==> src/rtl/mix_columns.sv <==
// mix_columns: AES MixColumns on a column-major 128-bit state, one registered stage.
// Define MIX_COLUMNS_INV_EN to add an inv input selecting InvMixColumns.
module mix_columns (
  input  logic         clk,
  input  logic         rst_n,
`ifdef MIX_COLUMNS_INV_EN
  input  logic         inv,
`endif
  input  logic [127:0] a,
  output logic [127:0] b
);
  logic [127:0] w_mix;
  logic [127:0] r_b;
  function automatic logic [7:0] xt(input logic [7:0] v);
    return {v[6:0], 1'b0} ^ (v[7] ? 8'h1b : 8'h00);
  endfunction
  // 2*x0 ^ 3*x1 folds into xtime(x0 ^ x1) ^ x1
  function automatic logic [31:0] fwd(input logic [31:0] col);
    logic [7:0] x0, x1, x2, x3;
    {x3, x2, x1, x0} = col;
    return {xt(x3 ^ x0) ^ x0 ^ x1 ^ x2,
            xt(x2 ^ x3) ^ x3 ^ x0 ^ x1,
            xt(x1 ^ x2) ^ x2 ^ x3 ^ x0,
            xt(x0 ^ x1) ^ x1 ^ x2 ^ x3};
  endfunction
`ifdef MIX_COLUMNS_INV_EN
  // k selects which of 8,4,2,1 multiples of v are summed
  function automatic logic [7:0] mul(input logic [7:0] v, input logic [3:0] k);
    logic [7:0] v2, v4, v8;
    v2 = xt(v);
    v4 = xt(v2);
    v8 = xt(v4);
    return (k[3] ? v8 : 8'h00) ^ (k[2] ? v4 : 8'h00) ^ (k[1] ? v2 : 8'h00) ^ (k[0] ? v : 8'h00);
  endfunction
  function automatic logic [31:0] rev(input logic [31:0] col);
    logic [7:0] x0, x1, x2, x3;
    {x3, x2, x1, x0} = col;
    return {mul(x0, 4'hb) ^ mul(x1, 4'hd) ^ mul(x2, 4'h9) ^ mul(x3, 4'he),
            mul(x0, 4'hd) ^ mul(x1, 4'h9) ^ mul(x2, 4'he) ^ mul(x3, 4'hb),
            mul(x0, 4'h9) ^ mul(x1, 4'he) ^ mul(x2, 4'hb) ^ mul(x3, 4'hd),
            mul(x0, 4'he) ^ mul(x1, 4'hb) ^ mul(x2, 4'hd) ^ mul(x3, 4'h9)};
  endfunction
`endif
  always_comb begin
    w_mix = '0;
    for (int c = 0; c < 4; c++) begin
`ifdef MIX_COLUMNS_INV_EN
      w_mix[32*c +: 32] = inv ? rev(a[32*c +: 32]) : fwd(a[32*c +: 32]);
`else
      w_mix[32*c +: 32] = fwd(a[32*c +: 32]);
`endif
    end
  end
  always_ff @(posedge clk or negedge rst_n) begin
    if (!rst_n) r_b <= '0;
    else        r_b <= w_mix;
  end
  assign b = r_b;
endmodule

==> config.mk <==
export PLATFORM = ihp-sg13g2
export DESIGN_NAME = mix_columns
export DESIGN_NICKNAME = d
export VERILOG_FILES = /design/src/rtl/mix_columns.sv
export SDC_FILE = /design/constraint.sdc
export NUM_CORES = 1
export LEC_CHECK = 0
export BUFFER_PORTS_ARGS = -buffer_cell sg13g2_buf_2
export CAP_MARGIN = 5
export CORE_UTILIZATION = 57
export CTS_BUF_LIST = sg13g2_buf_8
export CTS_CLUSTER_SIZE = 4
export DETAILED_ROUTE_END_ITERATION = 8
export HOLD_SLACK_MARGIN = 0.08
export PLACE_DENSITY = 0.89
export SYNTH_ARGS = -nofsm -noshare
export SYNTH_HDL_FRONTEND = slang
export SYNTH_SLANG_ARGS = --single-unit
==> constraint.sdc <==
create_clock -name clk -period 1 [get_ports clk]
set_input_delay 0.05 -clock clk [delete_from_list [all_inputs] [get_ports clk]]
set_output_delay 0.05 -clock clk [all_outputs]
set_load 0.005 [all_outputs]
==> key figures, run 1 <==
Outcome
  • Status: finished with violations
  • Violated checks: fanout limit

Place
  • Number of port buffers: 257
  • Placed cell count: 847
  • Dpl hpwl: 21.7 mm
  • GPL Wtd Cong: 0.578
  • DP Worst Slack: 76.2 ps
  • Area after DPL: 15,100 um2

Power and ir drop
  • Flop pwr share: 49.1%
  • Internal power: 14.6 mW
  • Clock share of power: 28.9%
  • Switching pwr: 4.06 mW
  • Switching Share: 21.8%
  • Power Density: 1010 nW/um2
  • Gate power share: 22.1%
  • Leak: 400 nW
  • Final Power: 18.6 mW
  • Max IR drop VDD: 10.2 mV

Synth
  • Seq cells post-synth: 128
  • Synth Instances: 560
  • Synth cell types: 3
  • Post-synthesis net count: 690
  • Mean Syn Cell Area: 22.4 um2
  • Register area share after synthesis: 50.0%
  • Yosys warns: 1
  • Cell Area, Synth: 12,500 um2

Layout
  • P&R area growth vs syn: 46.5%
  • Share of layout cells above drive strength 1: 31.4%
  • Post-route cell area: 18,400 um2
  • Final net count: 1,156
  • # fillers: 549
  • Fin cells: 1,024
  • Diodes inserted: 0
  • Max reg flops: 128

Setup path
  • Setup crit end kind: flip-flop
  • CP arrival: 1140 ps
  • Nature of the critical path startpoint: input port
  • Setup crit end: b[108]
  • CP required: 1150 ps
  • CP Class: input port to flip-flop
  • Worst Setup SP: a[119]
  • Crit-path max FO: 4

Floorplanning
  • Row cnt: 38
  • TAP cells: 0
  • Die span in y: 183 um
  • Core area: 21,200 um2
  • Die Wd: 183 um
  • Top Ports: 258
  • Starting Density: 59.1%
  • Die area: 33,600 um2

Clock tree
  • Clock slew at reported path FFs: 30 ps
  • Longest Clk Path Bufs: 3
  • CTS H-Tree Depth: 5
  • Sink Count: 128
  • CTS tree: done
  • Cts bufs inserted: 49
  • Root Driver: buf_8

Routing
  • WL per Instance: 34.1 um
  • Final ANT Viol Nets: 0
  • Metal2 WL: 20.5 mm
  • Average vias per placed instance: 5.72
  • Routed Metal4 length: 1.76 mm
  • Via count: 5,858
  • WL final: 34.9 mm
  • DRC viols: 0
  • DR pass1 iterations: 6
  • Metal3 wire length: 12.6 mm
  • 1st-iter DRT viols: 394

Timing
  • Final hold vios: 0
  • Final setup fails: 0
  • Maximum clock frequency: 1010 MHz
  • Post-layout min period: 988 ps
  • Worst-Margin Slew: 437 ps
  • Final Cycle Share: 98.8%
  • Setup TNS: 0 ps
  • Slew HR: 82.6%
  • Max-fanout violation count: 1
  • Crit path setup slack, layout: 12.1 ps
  • Fin. max-slew vios: 0

Run
  • MaxCap Viol Count: 0

Global route
  • Vias in the first global route: 5,948
  • Largest net degree at the start of global routing: 17
  • Total gr overflow: 0
  • First-pass GRT wire length: 50.0 mm
  • Initial antenna violation count: 0
  • GRT Overall Usage: 13.6%

Hold path
  • Type of the worst min-delay path: input port to asynchronous set/reset pin
-- placed cells by master (no fill, tap or decap) --
cell type,Yosys,routed
buf_2,0,267
xor2_1,48,48
dfrbpq_1,128,128
xnor2_1,384,384
dlygate4sd3_1,0,119
buf_8,0,55
buf_1,0,23
-- power groups by stage --
stage	clock [mW]	sequential (mW)	combinational [mW]
2_1_floorplan	0	9.11	1.59
3_3_place_gp	0	9.11	3.47
3_5_place_dp	0	9.13	3.56
4_1_cts	5.27	9.11	3.91
5_1_grt	5.63	9.21	4.40
6_report	5.38	9.15	4.11
-- metal layers --
layer | up-vias | global-route usage (%) | part of all wire [%]
Metal3 | 220 | 16.9 | 36
Metal5 | - | 0 | 0
Metal4 | 0 | 0.441 | 5.0
Metal2 | 2878 | 39.8 | 59
Metal1 | 2760 | - | -
-- cell type report --
type,instances,area (um2),area share [%]
clock buffer,49,1160,6.29
timing repair buffer,415,4670,25.4
sequential,128,6270,34.1
multi-input combinational,432,6270,34.1
-- critical path: stages --
cell and delay, ps:
dlygate4sd3_1 360, buf_2 110, xnor2_1 240, xnor2_1 210, xnor2_1 150
-- worst min path at each step --
stage,from,depth (start not counted),slack (ps),end
global placement,a[34],2,230,b[42]
finish,rst_n,2,90,b[107]
floorplan,a[13],1,130,b[5]
global route,rst_n,2,100,b[107]
detailed placement,a[34],2,230,b[42]
CTS,a[38],4,80,b[63]
-- Yosys cell counts, drive strengths merged --
library cell,instances,area share [%]
xor2,48,5.6
dfrbpq,128,50
xnor2,384,44
-- per-stage QoR --
stage,utilization (%),hold WS [ps]
6_report,86.5,93.4
4_1_cts,85.8,81.9
3_5_place_dp,71.2,227
2_1_floorplan,-,134
3_3_place_gp,71.2,227
5_1_grt,86.5,96.6
-- what timing repair did --
action / 4_1_cts / 5_1_grt
endpoints found under the hold margin: 128 / 0
hold buffers: 119 / 0
resized for setup: 0 / 5
endpoints found under the setup margin: 0 / 23
setup buffers: 0 / 9
-- logic make-up (layout without fill, tap and decap cells) --
group                     after synthesis  in the layout  share of synthesized area [%]
buffers and inverters                   0            464                              0
DFF                                   128            128                           50.0
xor gates and xnor gates              432            432                           50.0
No activity file was read; power rests on OpenSTA's default activity.
==> run 2, diff against run 1 <==
--- a/config.mk
+++ b/config.mk
@@ -5,6 +5,7 @@
 export SDC_FILE = /design/constraint.sdc
 export NUM_CORES = 1
 export LEC_CHECK = 0
+export ABC_AREA = 1
 export BUFFER_PORTS_ARGS = -buffer_cell sg13g2_buf_2
 export CAP_MARGIN = 5
 export CORE_UTILIZATION = 57
==> run 2 against run 1 <==
  * The run ends with fanout limit, setup timing unresolved
  * Combinational power increased by 1%
  * Global-route usage down 0.21 points
  * Total power is 0.20% higher
  * Final cell count up 3.4%
  * Wire length is 4.2% higher
  * Sequential share of layout area is 0.39 points lower
  * Worst hold slack worse by 33 ps
==> key figures, run 2 <==
Outcome
  • Status: finished with violations
  • Violated checks: fanout limit, setup timing

Floorplanning
  • Die Wd: 184 um (+0.41%)
  • Starting Density: 57.8% (-1.3 points)
  • Core area: 21,900 um2 (+3.3%)
  • TAP cells: 0 (unchanged)
  • Die span in y: 184 um (+0.41%)
  • Row cnt: 39 (+2.6%)
  • Die area: 33,900 um2 (+0.82%)
  • Top Ports: 258 (unchanged)

Synth
  • Seq cells post-synth: 128 (unchanged)
  • Cell Area, Synth: 12,700 um2 (+1.0%)
  • Top-count cell post-synth: xnor2_1
  • Synth Instances: 580 (+3.6%)
  • Area contributors post-synth: dfrbpq_1 49%, xnor2_1 49%, nand2_2 0.52%
  • Multiplexer area fraction after synthesis: 0% (unchanged)
  • Yosys top cell by area: dfrbpq_1
  • Top FF cell, synth: dfrbpq_1
  • Xor and xnor area share after synthesis: 48.7% (-1.3 points)
  • Most instantiated cells after synthesis: 425 x xnor2_1, 128 x dfrbpq_1, 8 x nand2_1
  • Post-synthesis net count: 710 (+2.9%)
  • Mean Syn Cell Area: 21.8 um2 (-2.5%)
  • Combinational family with the most area after synthesis: XOR/XNOR gates
  • Share of the synthesized area in the top cell type: 49.5% (-0.50 points)
  • Register area share after synthesis: 49.5% (-0.50 points)
  • Post-synthesis simple-gate area fraction: 1.19% (+1.2 points)
  • Synth cell types: 9 (+6)
  • Compound-gate portion of the synthesized area: 0% (unchanged)
  • Yosys warns: 1 (unchanged)

Setup path
  • Setup crit end kind: flip-flop
  • CP arrival: 1240 ps (+100 ps)
  • CP Class: input port to flip-flop
  • Crit-path max FO: 4 (unchanged)
  • CP required: 1180 ps (+30 ps)
  • Nature of the critical path startpoint: input port

Power and ir drop
  • Max IR drop VDD: 32.0 mV (+210%)
  • Leak: 430 nW (+7.6%)
  • Power Density: 1000 nW/um2 (-0.96%)

Routing
  • Via count: 6,164 (+5.2%)
  • DR pass1 iterations: 5 (-1)
  • Final ANT Viol Nets: 0 (unchanged)
  • 1st-iter DRT viols: 535 (+36%)
  • WL per Instance: 34.3 um (+0.72%)
  • WL final: 36.4 mm (+4.2%)
  • DRC viols: 0 (unchanged)
  • Average vias per placed instance: 5.82 (+1.7%)

Place
  • Dpl hpwl: 22.6 mm (+4.2%)
  • GPL Wtd Cong: 0.554 (-4.3%)
  • Placed cell count: 866 (+2.2%)
  • Number of port buffers: 257 (unchanged)

Layout
  • P&R area growth vs syn: 46.7%
  • # fillers: 622 (+13%)
  • Commonest non-fill, non-tap cell in the layout: xnor2_1
  • Max reg flops: 128 (unchanged)
  • Share of layout cells above drive strength 1: 31.1% (-0.38 points)
  • Diodes inserted: 0 (unchanged)
  • Final net count: 1,191 (+3.0%)
  • Final Core Density: 84.7% (-1.8 points)
  • Fin cells: 1,059 (+3.4%)
  • Commonest cells after routing, fill and taps aside: 425 x xnor2_1, 269 x buf_2, 128 x dfrbpq_1, 123 x dlygate4sd3_1, 51 x buf_8

Global route
  • First-pass GRT wire length: 49.9 mm (about the same)
  • Total gr overflow: 0 (unchanged)
  • Largest net degree at the start of global routing: 17 (unchanged)
  • Initial antenna violation count: 0 (unchanged)
  • Metal2 usage in global routing: 37.5% (-2.3 points)
  • Vias in the first global route: 6,142 (+3.3%)
  • Metal3 global-route usage: 17.5% (+0.62 points)
  • Metal4 Usage GRT: 0.980% (+0.54 points)
  • Global routing's busiest layer: Metal2
  • GRT Overall Usage: 13.4% (-0.21 points)

Timing
  • Maximum clock frequency: 947 MHz (-6.5%)
  • Max-fanout violation count: 1 (unchanged)
  • Fin. max-slew vios: 0 (unchanged)
  • Post-layout min period: 1060 ps (+68.4 ps)
  • Worst-Margin Slew: 387 ps (-49.9 ps)
  • Final Cycle Share: 106% (+6.8 points)
  • Slew HR: 84.6% (+2.0 points)
  • Crit path setup slack, layout: -56.3 ps (-68.4 ps)
  • Final setup fails: 4 (+4)
  • Setup TNS: -109 ps (-109 ps)
  • Final hold vios: 0 (unchanged)

Clock tree
  • CTS tree: done
  • Longest Clk Path Bufs: 3 (unchanged)
  • CTS H-Tree Depth: 5 (unchanged)
  • Cts bufs inserted: 49 (unchanged)
  • Root Driver: buf_8
  • Sink Count: 128 (unchanged)
  • Clock slew at reported path FFs: 30 ps (about the same)

Hold path
  • Hold Path Stages: 3
  • Type of the worst min-delay path: input port to flip-flop

Run
  • MaxCap Viol Count: 0 (unchanged)
-- run 2: cell types whose count changed after synthesis --
| cell | before | now |
|---|---|---|
| nand2_1 | 0 | 8 |
| buf_8 | 0 | 1 |
| xor2_1 | 48 | 0 |
| buf_2 | 0 | 1 |
| nand2_2 | 0 | 6 |
| buf_1 | 0 | 1 |
| nand3_1 | 0 | 3 |
| xnor2_1 | 384 | 425 |
| inv_1 | 0 | 7 |
-- run 2: worst paths after layout --
check / start / end / slack [ps]
worst min-delay path: a[69] / b[70] / 60
max in group asynchronous: rst_n / b[53] / 180
worst max-delay path: a[65] / b[90] / -60
min in group asynchronous: rst_n / b[82] / 410
-- run 2: layout make-up --
cell class	count	area, um2	share of cell area, %
clock buffers	49	1160	6.22
flip-flops and latches	128	6270	33.7
repair buffers	433	4800	25.8
inverters	7	38.1	0.205
multi-input cells	442	6320	34.0
-- run 2: cell families (layout without fill, tap and decap cells) --
family,Yosys count,in the layout
buf+inv,10,489
simple gates,17,17
flops,128,128
xor+xnor,425,425
-- run 2: per-layer routing --
metal / share of wire (%) / up-vias / wire, um
Metal5: 0.0028 / - / 1
Metal3: 37 / 292 / 13300
Metal2: 56 / 3027 / 20400
Metal1: - / 2843 / -
Metal4: 7.1 / 2 / 2590
-- run 2: per-stage QoR --
step | cell area (um2) | hold WS, ps | power (mW) | setup WS, ps
after floorplan | 12700 | 147 | 10.6 | 293
after global placement | 15200 | 272 | 12.5 | 138
after detailed placement | 15200 | 271 | 12.6 | 105
after CTS | 18500 | 80.4 | 18.3 | 5.85
after global routing | 18600 | 80.6 | 19.3 | -41.7
final | 18600 | 60.4 | 18.7 | -56.3
-- run 2: worst max-delay path, cell delays in order --
cell and delay (ps):
dlygate4sd3_1 380, buf_2 130, xnor2_1 150, xnor2_1 130
dlygate4sd3_1 400
-- run 2: timing repair --
item                                    CTS  global route
hold endpoints to repair                126             1
resized for setup                         0             2
setup buffers                             0            21
endpoints found under the setup margin    0            23
hold buffers                            126             1
-- run 2: report_power, final --
part	switching, mW	internal, mW	total (mW)
Clock	1.81	3.58	5.39
Combinational	1.92	2.23	4.15
Sequential	0.359	8.77	9.13
==> run 3, diff against run 2 <==
==> constraint.sdc (replaced) <==
create_clock -name clk -period 1.3 [get_ports clk]
set_input_delay 0.065 -clock clk [delete_from_list [all_inputs] [get_ports clk]]
set_output_delay 0.065 -clock clk [all_outputs]
set_load 0.005 [all_outputs]
==> run 3 against run 2 <==
  * The flow finishes with violations (fanout limit)
  * Flip-flop and latch count unchanged
  * Worst setup slack improved by 100 ps
  * Via count decreased by 2.8%
  * Worst hold slack improved by 45 ps
  * Largest power group unchanged
  * Largest cell class unchanged
  * Critical path depth increased by 1
==> key figures, run 3 (synthesis gave the netlist of run 2 again) <==
Outcome
  • Status: finished with violations
  • Violated checks: fanout limit

Layout
  • Commonest cells after routing, fill and taps aside: 425 x xnor2_1, 259 x buf_2, 128 x dfrbpq_1, 115 x dlygate4sd3_1, 51 x buf_8
  • Diodes inserted: 0 (unchanged)
  • Commonest non-fill, non-tap cell in the layout: xnor2_1
  • P&R area growth vs syn: 43.9%
  • Final net count: 1,154 (-3.1%)
  • Final Core Density: 83.1% (-1.6 points)
  • Fin cells: 1,022 (-3.5%)
  • Share of layout cells above drive strength 1: 31.1% (+0.048 points)
  • Max reg flops: 128 (unchanged)

Run
  • MaxCap Viol Count: 0 (unchanged)

Timing
  • Setup TNS: 0 ps (+109 ps)
  • Max-fanout violation count: 1 (unchanged)
  • Post-layout min period: 1260 ps
  • Final hold vios: 0 (unchanged)
  • Maximum clock frequency: 797 MHz
  • Fin. max-slew vios: 0 (unchanged)
  • Unrepaired setup endpoints after global routing: false
  • Final Cycle Share: 96.6%
  • Final setup fails: 0 (-4)
  • Slew HR: 82.5% (-2.1 points)
  • Worst-Margin Slew: 439 ps (+51.8 ps)

Floorplanning
  • TAP cells: 0 (unchanged)
  • Row cnt: 39 (unchanged)
  • Die Wd: 184 um (unchanged)
  • Die area: 33,900 um2 (unchanged)
  • Die span in y: 184 um (unchanged)
  • Starting Density: 57.8% (unchanged)
  • Top Ports: 258 (unchanged)
  • Core area: 21,900 um2 (unchanged)

Clock tree
  • CTS tree: done
  • Clock slew at reported path FFs: 30 ps (about the same)
  • Longest Clk Path Bufs: 3 (unchanged)
  • Sink Count: 128 (unchanged)
  • Root Driver: buf_8
  • CTS H-Tree Depth: 5 (unchanged)
  • Cts bufs inserted: 49 (unchanged)

Power and ir drop
  • Leak: 439 nW (+1.9%)
  • Power Density: 788 nW/um2 (-22%)
  • Max IR drop VDD: 13.7 mV (-57%)
  • Final Power: 14.4 mW (-23%)

Hold path
  • Type of the worst min-delay path: input port to flip-flop

Routing
  • Final ANT Viol Nets: 0 (unchanged)
  • DR pass1 iterations: 5 (unchanged)
  • Via count: 5,989 (-2.8%)
  • 1st-iter DRT viols: 445 (-17%)
  • DRC viols: 0 (unchanged)
  • Average vias per placed instance: 5.86 (+0.68%)
  • WL per Instance: 34.8 um (+1.2%)
  • WL final: 35.5 mm (-2.3%)

Place
  • Number of port buffers: 257 (unchanged)
  • Placed cell count: 857 (-1.0%)
  • Dpl hpwl: 22.8 mm (+1.2%)
  • GPL Wtd Cong: 0.548 (-1.0%)

Global route
  • First-pass GRT wire length: 52.1 mm (+4.4%)
  • Initial antenna violation count: 0 (unchanged)
  • Total gr overflow: 0 (unchanged)
  • Largest net degree at the start of global routing: 17 (unchanged)
  • GRT Overall Usage: 14.1% (+0.65 points)
  • Vias in the first global route: 6,195 (+0.86%)

Setup path
  • CP required: 1470 ps (+290 ps)
  • Setup crit end kind: flip-flop
  • CP arrival: 1430 ps (+190 ps)
  • Nature of the critical path startpoint: input port
  • CP Class: input port to flip-flop
  • Crit-path max FO: 4 (unchanged)
[run 3: cell count changes in the layout (fill, tap and decap cells not counted)]
cell	previous run	this run
dlygate4sd2_1	0	1
buf_4	3	2
buf_1	36	17
dlygate4sd3_1	123	115
buf_2	269	259
[run 3: cell type report]
| type | count | area (um2) |
|---|---|---|
| Clock buffer | 49 | 1160 |
| Fill cell | 659 | 3710 |
| Sequential cell | 128 | 6270 |
| Inverter | 7 | 38.1 |
| Multi-Input combinational cell | 442 | 6320 |
| Timing Repair Buffer | 396 | 4440 |
[run 3: path summary, 6_finish.rpt]
kind	slack, ps	depth (start not counted)	to	start
worst max-delay path	40	6	b[101]	a[100]
worst min-delay path	110	3	b[2]	a[18]
max in group asynchronous	330	5	b[46]	rst_n
min in group asynchronous	470	3	b[24]	rst_n
[run 3: power breakdown]
group	total (mW)	switching [mW]	internal, mW
clock	4.18	1.43	2.75
sequential	7.02	0.279	6.74
combinational	3.16	1.46	1.70
total	14.4	3.17	11.2
[run 3: metal layers]
| layer | track usage [%] | part of all wire (%) | wire length [um] | vias up |
|---|---|---|---|---|
| Metal3 | 17.6 | 36 | 12900 | 281 |
| Metal2 | 40.0 | 58 | 20400 | 2930 |
| Metal1 | - | - | - | 2778 |
| Metal5 | 0 | 0 | 0 | - |
| Metal4 | 1.35 | 6.2 | 2200 | 0 |
[run 3: stage by stage]
| stage | hold slack [ps] | instance area [um2] | setup WS, ps |
|---|---|---|---|
| finish | 105 | 18200 | 44.7 |
| detailed placement | 286 | 15200 | 377 |
| floorplan | 162 | 12700 | 578 |
| CTS | 80.6 | 18200 | 13.7 |
| global placement | 283 | 15200 | 401 |
| global route | 105 | 18200 | 11.5 |
[run 3: worst max-delay path, stage by stage]
cell and delay [ps]:
dlygate4sd3_1 370, buf_4 100, xnor2_1 120, dlygate4sd2_1 240, xnor2_1 110, dlygate4sd3_1 410
[run 3: repair_timing]
| action | 4_1_cts | 5_1_grt |
|---|---|---|
| hold endpoints to repair | 122 | 0 |
| gates resized for setup | 0 | 3 |
| setup endpoints to repair | 0 | 2 |
| hold buffers | 117 | 0 |
| setup buffers | 0 | 0 |
